$ cat src/rtl/csa_pkg.sv
// ---------------------------------------------------------------------------
// csa_pkg
// Shared definitions for the CSA PID table: frame geometry constants, the
// table entry layout and the write-side frame parser state encoding.
// ---------------------------------------------------------------------------
package csa_pkg;

  localparam int PID_W       = 13;
  localparam int ENTRY_BYTES = 4;
  localparam int HDR_BYTES   = 1;

  // One PID table entry as stored in a bank.
  typedef struct packed {
    logic             valid;
    logic             scr_en;
    logic [PID_W-1:0] pid;
    logic [7:0]       cw_idx;
  } pid_entry_t;

  // Frame parser states.
  typedef enum logic [1:0] {
    W_IDLE  = 2'd0,
    W_HDR   = 2'd1,
    W_ENTRY = 2'd2,
    W_CHECK = 2'd3
  } wr_state_t;

endpackage

$ cat src/rtl/csa_pid_cam.sv
// ---------------------------------------------------------------------------
// csa_pid_cam
// Two banks of PID entries plus a 2-stage lookup pipeline.
//   Writes (wr_en/wr_idx/wr_entry) and the bulk invalidate (clr_shadow)
//   always target the inactive bank, i.e. bank ~act_bank.
//   Lookup: stage 1 registers the match vector of the active bank, stage 2
//   priority-encodes it (lowest index wins) and registers the result.
//
// Ports:
//   clk, rst            clock, synchronous active-high reset
//   act_bank            bank currently answering lookups
//   clr_shadow          invalidate every entry of the inactive bank
//   wr_en, wr_idx,
//   wr_entry            single-entry write into the inactive bank
//   lk_req, lk_pid      lookup request (one per cycle, no backpressure)
//   lk_valid, lk_hit,
//   lk_scr_en, lk_cw_idx  lookup result, two cycles after lk_req
//
// Lookup protocol: lk_req is a pure strobe with no ready; every request
// produces exactly one lk_valid pulse two cycles later, in request order.
// ---------------------------------------------------------------------------
module csa_pid_cam
  import csa_pkg::*;
#(
  parameter int TABLE_DEPTH = 32,
  parameter int IDX_W       = 5
) (
  input  logic             clk,
  input  logic             rst,
  input  logic             act_bank,
  input  logic             clr_shadow,
  input  logic             wr_en,
  input  logic [IDX_W-1:0] wr_idx,
  input  pid_entry_t       wr_entry,
  input  logic             lk_req,
  input  logic [PID_W-1:0] lk_pid,
  output logic             lk_valid,
  output logic             lk_hit,
  output logic             lk_scr_en,
  output logic [7:0]       lk_cw_idx
);

  pid_entry_t mem [2][TABLE_DEPTH];

  logic [TABLE_DEPTH-1:0] cmp_d;
  logic [TABLE_DEPTH-1:0] cmp_q;
  logic                   stg_valid_q;
  logic                   stg_bank_q;
  logic                   enc_hit;
  logic [IDX_W-1:0]       enc_idx;
  logic                   enc_scr;
  logic [7:0]             enc_cw;

  // Bank storage. Only the inactive bank is ever modified.
  always_ff @(posedge clk) begin
    if (rst) begin
      for (int b = 0; b < 2; b++) begin
        for (int i = 0; i < TABLE_DEPTH; i++) begin
          mem[b][i] <= '0;
        end
      end
    end else begin
      if (clr_shadow) begin
        for (int i = 0; i < TABLE_DEPTH; i++) begin
          mem[~act_bank][i].valid <= 1'b0;
        end
      end
      if (wr_en) begin
        mem[~act_bank][wr_idx] <= wr_entry;
      end
    end
  end

  // Parallel compare against every valid entry of the active bank.
  always_comb begin
    cmp_d = '0;
    for (int i = 0; i < TABLE_DEPTH; i++) begin
      cmp_d[i] = mem[act_bank][i].valid && (mem[act_bank][i].pid == lk_pid);
    end
  end

  // Stage 1. The bank is captured with the vector so stage 2 reads the
  // fields from the same bank even if act_bank toggles in between.
  always_ff @(posedge clk) begin
    if (rst) begin
      cmp_q       <= '0;
      stg_valid_q <= 1'b0;
      stg_bank_q  <= 1'b0;
    end else begin
      cmp_q       <= lk_req ? cmp_d : '0;
      stg_valid_q <= lk_req;
      stg_bank_q  <= act_bank;
    end
  end

  // Priority encode: scanning downwards leaves the lowest set index.
  always_comb begin
    enc_hit = 1'b0;
    enc_idx = '0;
    for (int i = TABLE_DEPTH - 1; i >= 0; i--) begin
      if (cmp_q[i]) begin
        enc_hit = 1'b1;
        enc_idx = IDX_W'(i);
      end
    end
    enc_scr = mem[stg_bank_q][enc_idx].scr_en;
    enc_cw  = mem[stg_bank_q][enc_idx].cw_idx;
  end

  // Stage 2: misses report all-zero fields.
  always_ff @(posedge clk) begin
    if (rst) begin
      lk_valid  <= 1'b0;
      lk_hit    <= 1'b0;
      lk_scr_en <= 1'b0;
      lk_cw_idx <= '0;
    end else begin
      lk_valid  <= stg_valid_q;
      lk_hit    <= enc_hit;
      lk_scr_en <= enc_hit & enc_scr;
      lk_cw_idx <= enc_hit ? enc_cw : 8'h00;
    end
  end

endmodule

$ cat src/rtl/csa_pid_table.sv
// ---------------------------------------------------------------------------
// csa_pid_table
// Parses PID-configuration frames into the shadow bank of csa_pid_cam and
// commits them atomically by flipping the active-bank bit.
//   Frame: N, then N x {flags, pid_hi, pid_lo, cw_idx}.
//
// Ports:
//   clk, rst                 clock, synchronous active-high reset
//   pid_con_din[7:0]         config byte
//   pid_con_din_en           high for the whole frame, falling edge ends it
//   ts_pid[12:0],
//   ts_pid_valid             lookup request
//   lk_valid, lk_hit,
//   lk_scr_en, lk_cw_idx     lookup result, fixed 2-cycle latency
//   tbl_commit               1-cycle pulse when the new bank goes live
//   tbl_err                  1-cycle pulse when a frame is rejected
//   tbl_count[IDX_W:0]       entries in the active bank
//   dbg_state                current frame parser state
// ---------------------------------------------------------------------------
module csa_pid_table
  import csa_pkg::*;
#(
  parameter int TABLE_DEPTH = 32,
  parameter int IDX_W       = 5
) (
  input  logic             clk,
  input  logic             rst,
  input  logic [7:0]       pid_con_din,
  input  logic             pid_con_din_en,
  input  logic [PID_W-1:0] ts_pid,
  input  logic             ts_pid_valid,
  output logic             lk_valid,
  output logic             lk_hit,
  output logic             lk_scr_en,
  output logic [7:0]       lk_cw_idx,
  output logic             tbl_commit,
  output logic             tbl_err,
  output logic [IDX_W:0]   tbl_count,
  output wr_state_t        dbg_state
);

  localparam logic [7:0] DEPTH_N = 8'(TABLE_DEPTH);
  localparam logic [8:0] DEPTH_E = 9'(TABLE_DEPTH);

  wr_state_t      state_q, state_d;
  logic           din_en_q;
  logic [7:0]     n_q;
  logic [1:0]     byte_cnt_q;
  logic [8:0]     ent_cnt_q;   // completed entries, saturating
  logic           reject_q;
  logic           act_bank_q;
  logic [IDX_W:0] tbl_count_q;
  logic           tbl_commit_q;
  logic           tbl_err_q;
  logic           flags_q;
  logic [4:0]     pid_hi_q;
  logic [7:0]     pid_lo_q;

  logic           frame_start;
  logic           take_byte;
  logic           do_commit;
  logic           do_err;
  logic           len_ok;
  logic           wr_en;
  pid_entry_t     wr_entry;

  // Exactly 1 + 4*N bytes arrived: no partial entry and N whole entries.
  assign len_ok = (byte_cnt_q == 2'd0) && (ent_cnt_q == {1'b0, n_q});

  always_comb begin
    state_d     = state_q;
    frame_start = 1'b0;
    take_byte   = 1'b0;
    do_commit   = 1'b0;
    do_err      = 1'b0;
    case (state_q)
      W_IDLE: begin
        if (pid_con_din_en && !din_en_q) begin
          frame_start = 1'b1;
          state_d     = W_ENTRY;
        end
      end
      W_HDR: begin
        // The header is consumed directly from W_IDLE; this state is never
        // entered and simply falls back to idle.
        state_d = W_IDLE;
      end
      W_ENTRY: begin
        if (pid_con_din_en) begin
          take_byte = 1'b1;
        end else begin
          state_d = W_CHECK;
        end
      end
      W_CHECK: begin
        state_d = W_IDLE;
        if (len_ok && !reject_q) begin
          do_commit = 1'b1;
        end else begin
          do_err = 1'b1;
        end
      end
      default: state_d = W_IDLE;
    endcase
  end

  assign wr_en    = take_byte && (byte_cnt_q == 2'd3) && !reject_q &&
                    (ent_cnt_q < DEPTH_E);
  assign wr_entry = '{valid:  1'b1,
                      scr_en: flags_q,
                      pid:    {pid_hi_q, pid_lo_q},
                      cw_idx: pid_con_din};

  always_ff @(posedge clk) begin
    if (rst) begin
      state_q      <= W_IDLE;
      // Treat the enable as already high so the tail of a frame that was
      // cut by reset is not mistaken for a new frame start.
      din_en_q     <= 1'b1;
      n_q          <= '0;
      byte_cnt_q   <= '0;
      ent_cnt_q    <= '0;
      reject_q     <= 1'b0;
      act_bank_q   <= 1'b0;
      tbl_count_q  <= '0;
      tbl_commit_q <= 1'b0;
      tbl_err_q    <= 1'b0;
      flags_q      <= 1'b0;
      pid_hi_q     <= '0;
      pid_lo_q     <= '0;
    end else begin
      state_q      <= state_d;
      din_en_q     <= pid_con_din_en;
      tbl_commit_q <= do_commit;
      tbl_err_q    <= do_err;
      if (do_commit) begin
        act_bank_q  <= ~act_bank_q;
        tbl_count_q <= n_q[IDX_W:0];
      end
      if (frame_start) begin
        n_q        <= pid_con_din;
        byte_cnt_q <= '0;
        ent_cnt_q  <= '0;
        reject_q   <= (pid_con_din > DEPTH_N);
      end
      if (take_byte) begin
        byte_cnt_q <= byte_cnt_q + 2'd1;
        if (ent_cnt_q >= DEPTH_E) begin
          reject_q <= 1'b1;
        end
        case (byte_cnt_q)
          2'd0:    flags_q  <= pid_con_din[0];
          2'd1:    pid_hi_q <= pid_con_din[4:0];
          2'd2:    pid_lo_q <= pid_con_din;
          default: begin
            if (ent_cnt_q != 9'h1FF) begin
              ent_cnt_q <= ent_cnt_q + 9'd1;
            end
          end
        endcase
      end
    end
  end

  csa_pid_cam #(
    .TABLE_DEPTH (TABLE_DEPTH),
    .IDX_W       (IDX_W)
  ) u_cam (
    .clk        (clk),
    .rst        (rst),
    .act_bank   (act_bank_q),
    .clr_shadow (frame_start),
    .wr_en      (wr_en),
    .wr_idx     (ent_cnt_q[IDX_W-1:0]),
    .wr_entry   (wr_entry),
    .lk_req     (ts_pid_valid),
    .lk_pid     (ts_pid),
    .lk_valid   (lk_valid),
    .lk_hit     (lk_hit),
    .lk_scr_en  (lk_scr_en),
    .lk_cw_idx  (lk_cw_idx)
  );

  assign tbl_commit = tbl_commit_q;
  assign tbl_err    = tbl_err_q;
  assign tbl_count  = tbl_count_q;
  assign dbg_state  = state_q;

endmodule

$ cat config.mk
export PLATFORM = ihp-sg13g2
export DESIGN_NAME = csa_pid_table
export DESIGN_NICKNAME = d
export VERILOG_FILES = /design/src/rtl/csa_pkg.sv /design/src/rtl/csa_pid_cam.sv /design/src/rtl/csa_pid_table.sv
export SDC_FILE = /design/constraint.sdc
export NUM_CORES = 2
export LEC_CHECK = 0
export BUFFER_PORTS_ARGS = -buffer_cell sg13g2_buf_2
export CAP_MARGIN = 20
export CORE_ASPECT_RATIO = 1.4
export CORE_UTILIZATION = 40
export CTS_BUF_LIST = sg13g2_buf_16
export CTS_CLUSTER_DIAMETER = 50
export DETAILED_ROUTE_END_ITERATION = 7
export PLACE_DENSITY = 0.63
export SYNTH_ARGS = -nofsm -noshare
export SYNTH_HDL_FRONTEND = slang
export SYNTH_SLANG_ARGS = --single-unit
$ cat constraint.sdc
create_clock -name clk -period 3.1 [get_ports clk]
set_clock_uncertainty 0.05 [all_clocks]
set_input_delay 0.62 -clock clk [delete_from_list [all_inputs] [get_ports clk]]
set_output_delay 0.62 -clock clk [all_outputs]
set_load 0.1 [all_outputs]
# Yosys cells after proc, flatten, opt, wreduce, memory -nomap -nowiden
# Memories as Yosys holds them, arrays and structs flattened. A register that Yosys moved wholly into a read port is not among the register bits.
# Cells that the tools add are included.
# Widths: inputs -> output; s select.
[word_totals]
reg_bits = 90
mem_bits_rw = 1472
in_bits = 25
output_inout_bits = 21
n_memories = 1
[mem_list]
columns = ["memory", "depth", "word_bits", "rd", "rd_ports_with_merged_regs", "write_ports", "line_no", "text"]
rows = [
  ["u_cam.mem", 2, 736, 2, 2, 2, "csa_pid_cam.sv:43", "pid_entry_t mem [2][TABLE_DEPTH];"],
]
[classes]
n_addsub = 2
magnitude_cmp = 6
n_eq_ne = 42
muxes = 134
bitwise = 39
reduce_logical = 54
[ops]
columns = ["op", "n"]
rows = [
  ["$mux 736", 3],
  ["$reduce_or 736->1", 1],
  ["$eq 13x13->1", 32],
  ["$mux 5", 32],
  ["$bmux 23 s5", 1],
  ["$demux 23 s5", 1],
  ["$mux 1", 85],
  ["$mux 22", 2],
  ["$logic_and 1x1->1", 39],
  ["$mux 9", 4],
  ["$or 1x1->1", 32],
  ["$mux 23", 1],
  ["$ge 6x6->1 const B", 2],
  ["$not 5->6", 2],
  ["$add 9x1->9 const B", 1],
  ["$eq 9x8->1", 1],
  ["$ge 9x6->1 const B", 1],
  ["$lt 9x6->1 const B", 1],
  ["$ne 9x9->1 const B", 1],
  ["$eq 2x2->1 const B", 4],
  ["$gt 8x6->1 const B", 1],
  ["$mux 2", 4],
  ["$reduce_and 2->1", 4],
  ["$reduce_or 2->1", 4],
  ["other kinds (11)", 18],
]

# Logic depth before layout (Yosys ltp)
[logic_depth]
depth_word = 37
mapped_depth = 18
depth_no_buf = 9

# Cells and area by module
# Synthesis repeated with hierarchy kept, for this count alone.
[hier_totals]
hier_cells = 8047
area_unflattened_um2 = 142289.9
[by_module_without_submodules]
columns = ["mod", "n_inst", "cells_per_inst", "area_per_inst_um2", "seq_area_each_um2"]
rows = [
  ["csa_pid_cam", 1, 7796, 138098.8, 74316.0],
  ["csa_pid_table", 1, 251, 4191.0, 2253.5],
]

# Worst setup path after synthesis
# Ideal clock, no wire load.
[synth_timing]
path_type = "input port to flip-flop"
start = "input port pid_con_din_en"
end = "memory u_cam.mem[1][531] in the netlist's numbering"
setup_ps = 122
arrival_ps = 2184
setup_slack_ps = 744
path_stages = 15
path_buffers = 7
path_cell_list = "buf_2 > nand3b_1 > buf_4 > or3_1 > buf_4 > nor4_2 > nor2b_2 > buf_8 > and2_1 > buf_4 > a21oi_1 > nor2_1 > buf_4 > buf_8 > mux2_1"
[synth_lines]
columns = ["item", "line_no", "text"]
rows = [
  ["start: declaration", "csa_pid_table.sv:29", "input logic pid_con_din_en,"],
  ["end: declaration", "csa_pid_cam.sv:43", ""],
]

# Final worst setup path
[layout_timing]
start = "register u_cam.cmp_q[11]"
end = "register u_cam.lk_cw_idx[0]"
[layout_between]
elab_chain_cells = 16
word_cells_on_any_way = 30
[layout_lines]
columns = ["item", "line_no", "text"]
rows = [
  ["start: declaration", "csa_pid_cam.sv:46", "logic [TABLE_DEPTH-1:0] cmp_q;"],
  ["start signal: assignment", "csa_pid_cam.sv:90", "cmp_q <= lk_req ? cmp_d : '0;"],
  ["$mux 5 (12 in a row)", "csa_pid_cam.sv:101", "if (cmp_q[i]) begin"],
  ["$not 5->6 (not written as such)", "csa_pid_cam.sv:107", "enc_cw = mem[stg_bank_q][enc_idx].cw_idx;"],
  ["$bmux 23 s5", "n/a", ""],
  ["$mux 22 (2 in a row)", "n/a", ""],
  ["end signal: assignment", "csa_pid_cam.sv:121", "lk_cw_idx <= enc_hit ? enc_cw : 8'h00;"],
  ["end: declaration", "csa_pid_cam.sv:40", "output logic [7:0] lk_cw_idx"],
]
# Several ways; a longest one is shown, not always the timed one. The select of a mux whose other input is x is not followed.
# A chain may end at the register's enable or synchronous reset.

==> impl_metrics.py <==
metrics = {
    "outcome": {
        "violations": "max-fanout violations",
        "outcome": "complete, but fails checks",
    },
    "route": {
        "antenna_left": 0,
        "vias_per_cell": 6.33,
        "dr.pass1.iters": 5,
        "routed_wl_um": 353000,
        "wl_per_cell_um": 38.2,
        "drt_iter0_drc": 4190,
        "vias": 58474,
        "drc": 0,
    },
    "placed_design": {
        "placed_cells": 8895,
        "gp_congestion": 0.525,
        "postPlaceCellArea_um2": 155000,
        "dp_slack_ns": -0.193,
        "dp_hpwl_um": 274000,
        "portBuffers": 45,
    },
    "sta": {
        "drv_fanout": 1,
        "max_slew_margin_pct": 59.2,
        "maxSlewViolCount": 0,
        "worst_slack_ns": 0.249,
        "layout_min_cycle_time_ns": 2.85,
        "fmax_mhz": 351,
        "setup_viol": 0,
        "setup_tns_ns": 0,
        "period_share_pct": 92.0,
        "final-hold-violation-count": 0,
        "rsz0062_at_grt": "no",
        "worst_pin_slew_ns": 1.02,
    },
    "synth": {
        "ys.flop_type": "dfrbpq_1",
        "synthTopCellsByCount": "1564 x dfrbpq_1, 1263 x mux2_1, 852 x o21ai_1, 784 x nand3_1, 423 x xnor2_1",
        "synthTopCellsByArea": "dfrbpq_1 54%, mux2_1 16%, o21ai_1 5.4%",
        "ys_seq_area_share_pct": 53.8,
        "yosysMostFrequentCell": "dfrbpq_1",
        "avgSynthCellArea_um2": 20.6,
        "synth_cells": 6905,
        "netlist_area_um2": 142000,
        "yosys.area.top_type": "dfrbpq_1",
        "ys_ff_latch": 1564,
        "yosys.area.top_type_share_pct": 53.8,
        "ys_types": 38,
        "yosys_warnings": 1,
    },
    "clocking": {
        "clkTransAtPathRegs_ns": 0.02,
        "numCtsBuffers": 264,
        "clk_path_buf_depth": 4,
        "cts_tree": "built",
        "root_buffer": "buf_16",
        "clock_sinks": 1564,
        "cts_max_level": 5,
        "clk_latency_ns": 0.46,
    },
    "final_layout": {
        "final_area_um2": 168000,
        "layout.nets": 9186,
        "fin_cells": 9235,
        "area_growth_pct": 18.0,
        "n_fill_cell": 19929,
        "utilization_pct": 47.4,
        "drive_gt1_share_pct": 7.90,
    },
    "floorplan": {
        "rows": 186,
        "initial_core_util_pct": 40.2,
        "die_h_um": 741,
        "io_pins": 46,
        "fp.dieW_um": 539,
        "tapCellCount": 0,
        "fp.dieArea_um2": 400000,
        "fp.coreArea_um2": 354000,
    },
    "power": {
        "p_clk_share_pct": 40.6,
        "p_seq_share_pct": 56.7,
        "vdd_drop_max_mv": 7.88,
        "power_density_nw_per_um2": 289,
        "p_sw_uw": 7560,
        "p_int_uw": 40900,
        "switching_share_pct": 15.6,
        "power.leakage_uw": 12.7,
        "combPwrFrac_pct": 2.7,
    },
    "setup_path": {
        "critPathBufInv": 3,
        "crit_chain": "nor4_1 > and2_1 > o21ai_1 > a22oi_1 > buf_1 > buf_1 > nand2_1 > a21oi_1 > a22oi_1 > nand4_1 > buf_1 > nand3_1",
        "crit_slowest_cell": "nand2_1",
        "crit_top_cell": "buf_1",
        "max_stage_delay_ns": 0.36,
        "cp.required_ns": 3.36,
        "critical-path-top-delay-family": "simple AND/OR/NAND/NOR gates",
        "cp_max_fo": 7,
        "end_kind": "register",
        "path_class": "reg2reg",
        "crit_path_start_kind": "register",
        "arrival_ns": 3.11,
    },
    "global_routing": {
        "grt_pass1_vias": 57651,
        "grt_max_degree": 17,
        "track_usage_pct": 11.1,
        "grt_pass1_wl_um": 497000,
        "antenna_found_initial": 12,
        "grt_overflow": 0,
    },
    "min_path": {
        "hp-class": "reg2reg",
    },
    "job": {
        "cap_viol_max_count": 0,
    },
}
==> per-stage QoR <==
| stage | hold slack [ns] | power (uW) |
|---|---|---|
| detailed placement | 0.217 | 29000 |
| CTS | 0.212 | 48400 |
| finish | 0.228 | 48500 |
| floorplan | 0.196 | 28600 |
| global route | 0.232 | 49400 |
| global placement | 0.215 | 29000 |
==> state kept, by name (all words and copies together), names as in the netlist, 2 cells and up, named ones only <==
signal,count
byte_cnt_q,2
n_q,8
u_cam.mem,1472
pid_hi_q,5
pid_lo_q,8
tbl_count,6
ent_cnt_q,9
u_cam.lk_cw_idx,8
dbg_state,2
u_cam.cmp_q,32
==> cells by family (layout without fill, tap and decap cells) <==
kind of cell / Yosys count / after routing / share of synthesized area (%)
compound gates: 1073 / 1073 / 7.11
xor+xnor: 425 / 425 / 4.33
buf+inv: 897 / 1661 / 7.13
flops: 1564 / 1564 / 53.8
mux: 1307 / 1307 / 17.3
other cells: 1 / 1567 / 0.00510
simple gates: 1638 / 1638 / 10.4
==> cell usage in the layout, fill, tap and decap left out, drive strengths merged, types with 118 or more instances in the layout <==
| cell type | Yosys | layout |
|---|---|---|
| inv | 66 | 128 |
| nand4 | 118 | 118 |
| buf | 831 | 1533 |
| nand3 | 784 | 784 |
| mux2 | 1263 | 1263 |
| xnor2 | 423 | 423 |
| o21ai | 852 | 852 |
| nand2 | 254 | 254 |
| dfrbpq | 1564 | 1564 |
| tiehi | 1 | 1564 |
==> power by group through the flow <==
stage                     Clock [uW]  Combinational, uW  Sequential [uW]
after detailed placement           0               1280            27700
after global routing           20500               1440            27500
after global placement             0               1270            27700
after CTS                      19700               1280            27500
final                          19700               1320            27500
after floorplan                    0                956            27700
==> area by class of cell <==
cell class | instances | area (um2) | area share (%)
clock inverters | 62 | 506 | 0.301
clock buffers | 275 | 12500 | 7.42
repair buffers | 1258 | 11000 | 6.56
flip-flops and latches | 1564 | 76600 | 45.6
inverters | 66 | 361 | 0.215
diodes | 3 | 16.3 | 0.00972
multi-input cells | 4443 | 55700 | 33.1
tie cells | 1564 | 11400 | 6.76
==> repair_timing <==
item | CTS | global route
gates resized for setup | 1 | 0
setup buffers | 0 | 0
setup endpoints to repair | 1 | 0
hold buffers | 0 | 0
==> layer usage <==
metal | global-route usage, % | routed length [um] | vias up
Metal1 | - | - | 28691
Metal2 | 27.7 | 186000 | 27860
Metal3 | 16.5 | 144000 | 1895
Metal4 | 1.17 | 21900 | 28
Metal5 | 0 | 223 | -
==> final timing paths <==
path	startpoint	end	slack [ns]	cells after the start
worst max register to register	u_cam.cmp_q[11]	u_cam.lk_cw_idx[0]	0.25	12
worst max-delay path	u_cam.cmp_q[11]	u_cam.lk_cw_idx[0]	0.25	12
worst min register to register	u_cam.stg_valid_q	u_cam.lk_valid	0.23	1
worst min-delay path	u_cam.stg_valid_q	u_cam.lk_valid	0.23	1
Note: power is estimated with default switching activity, not from simulation.
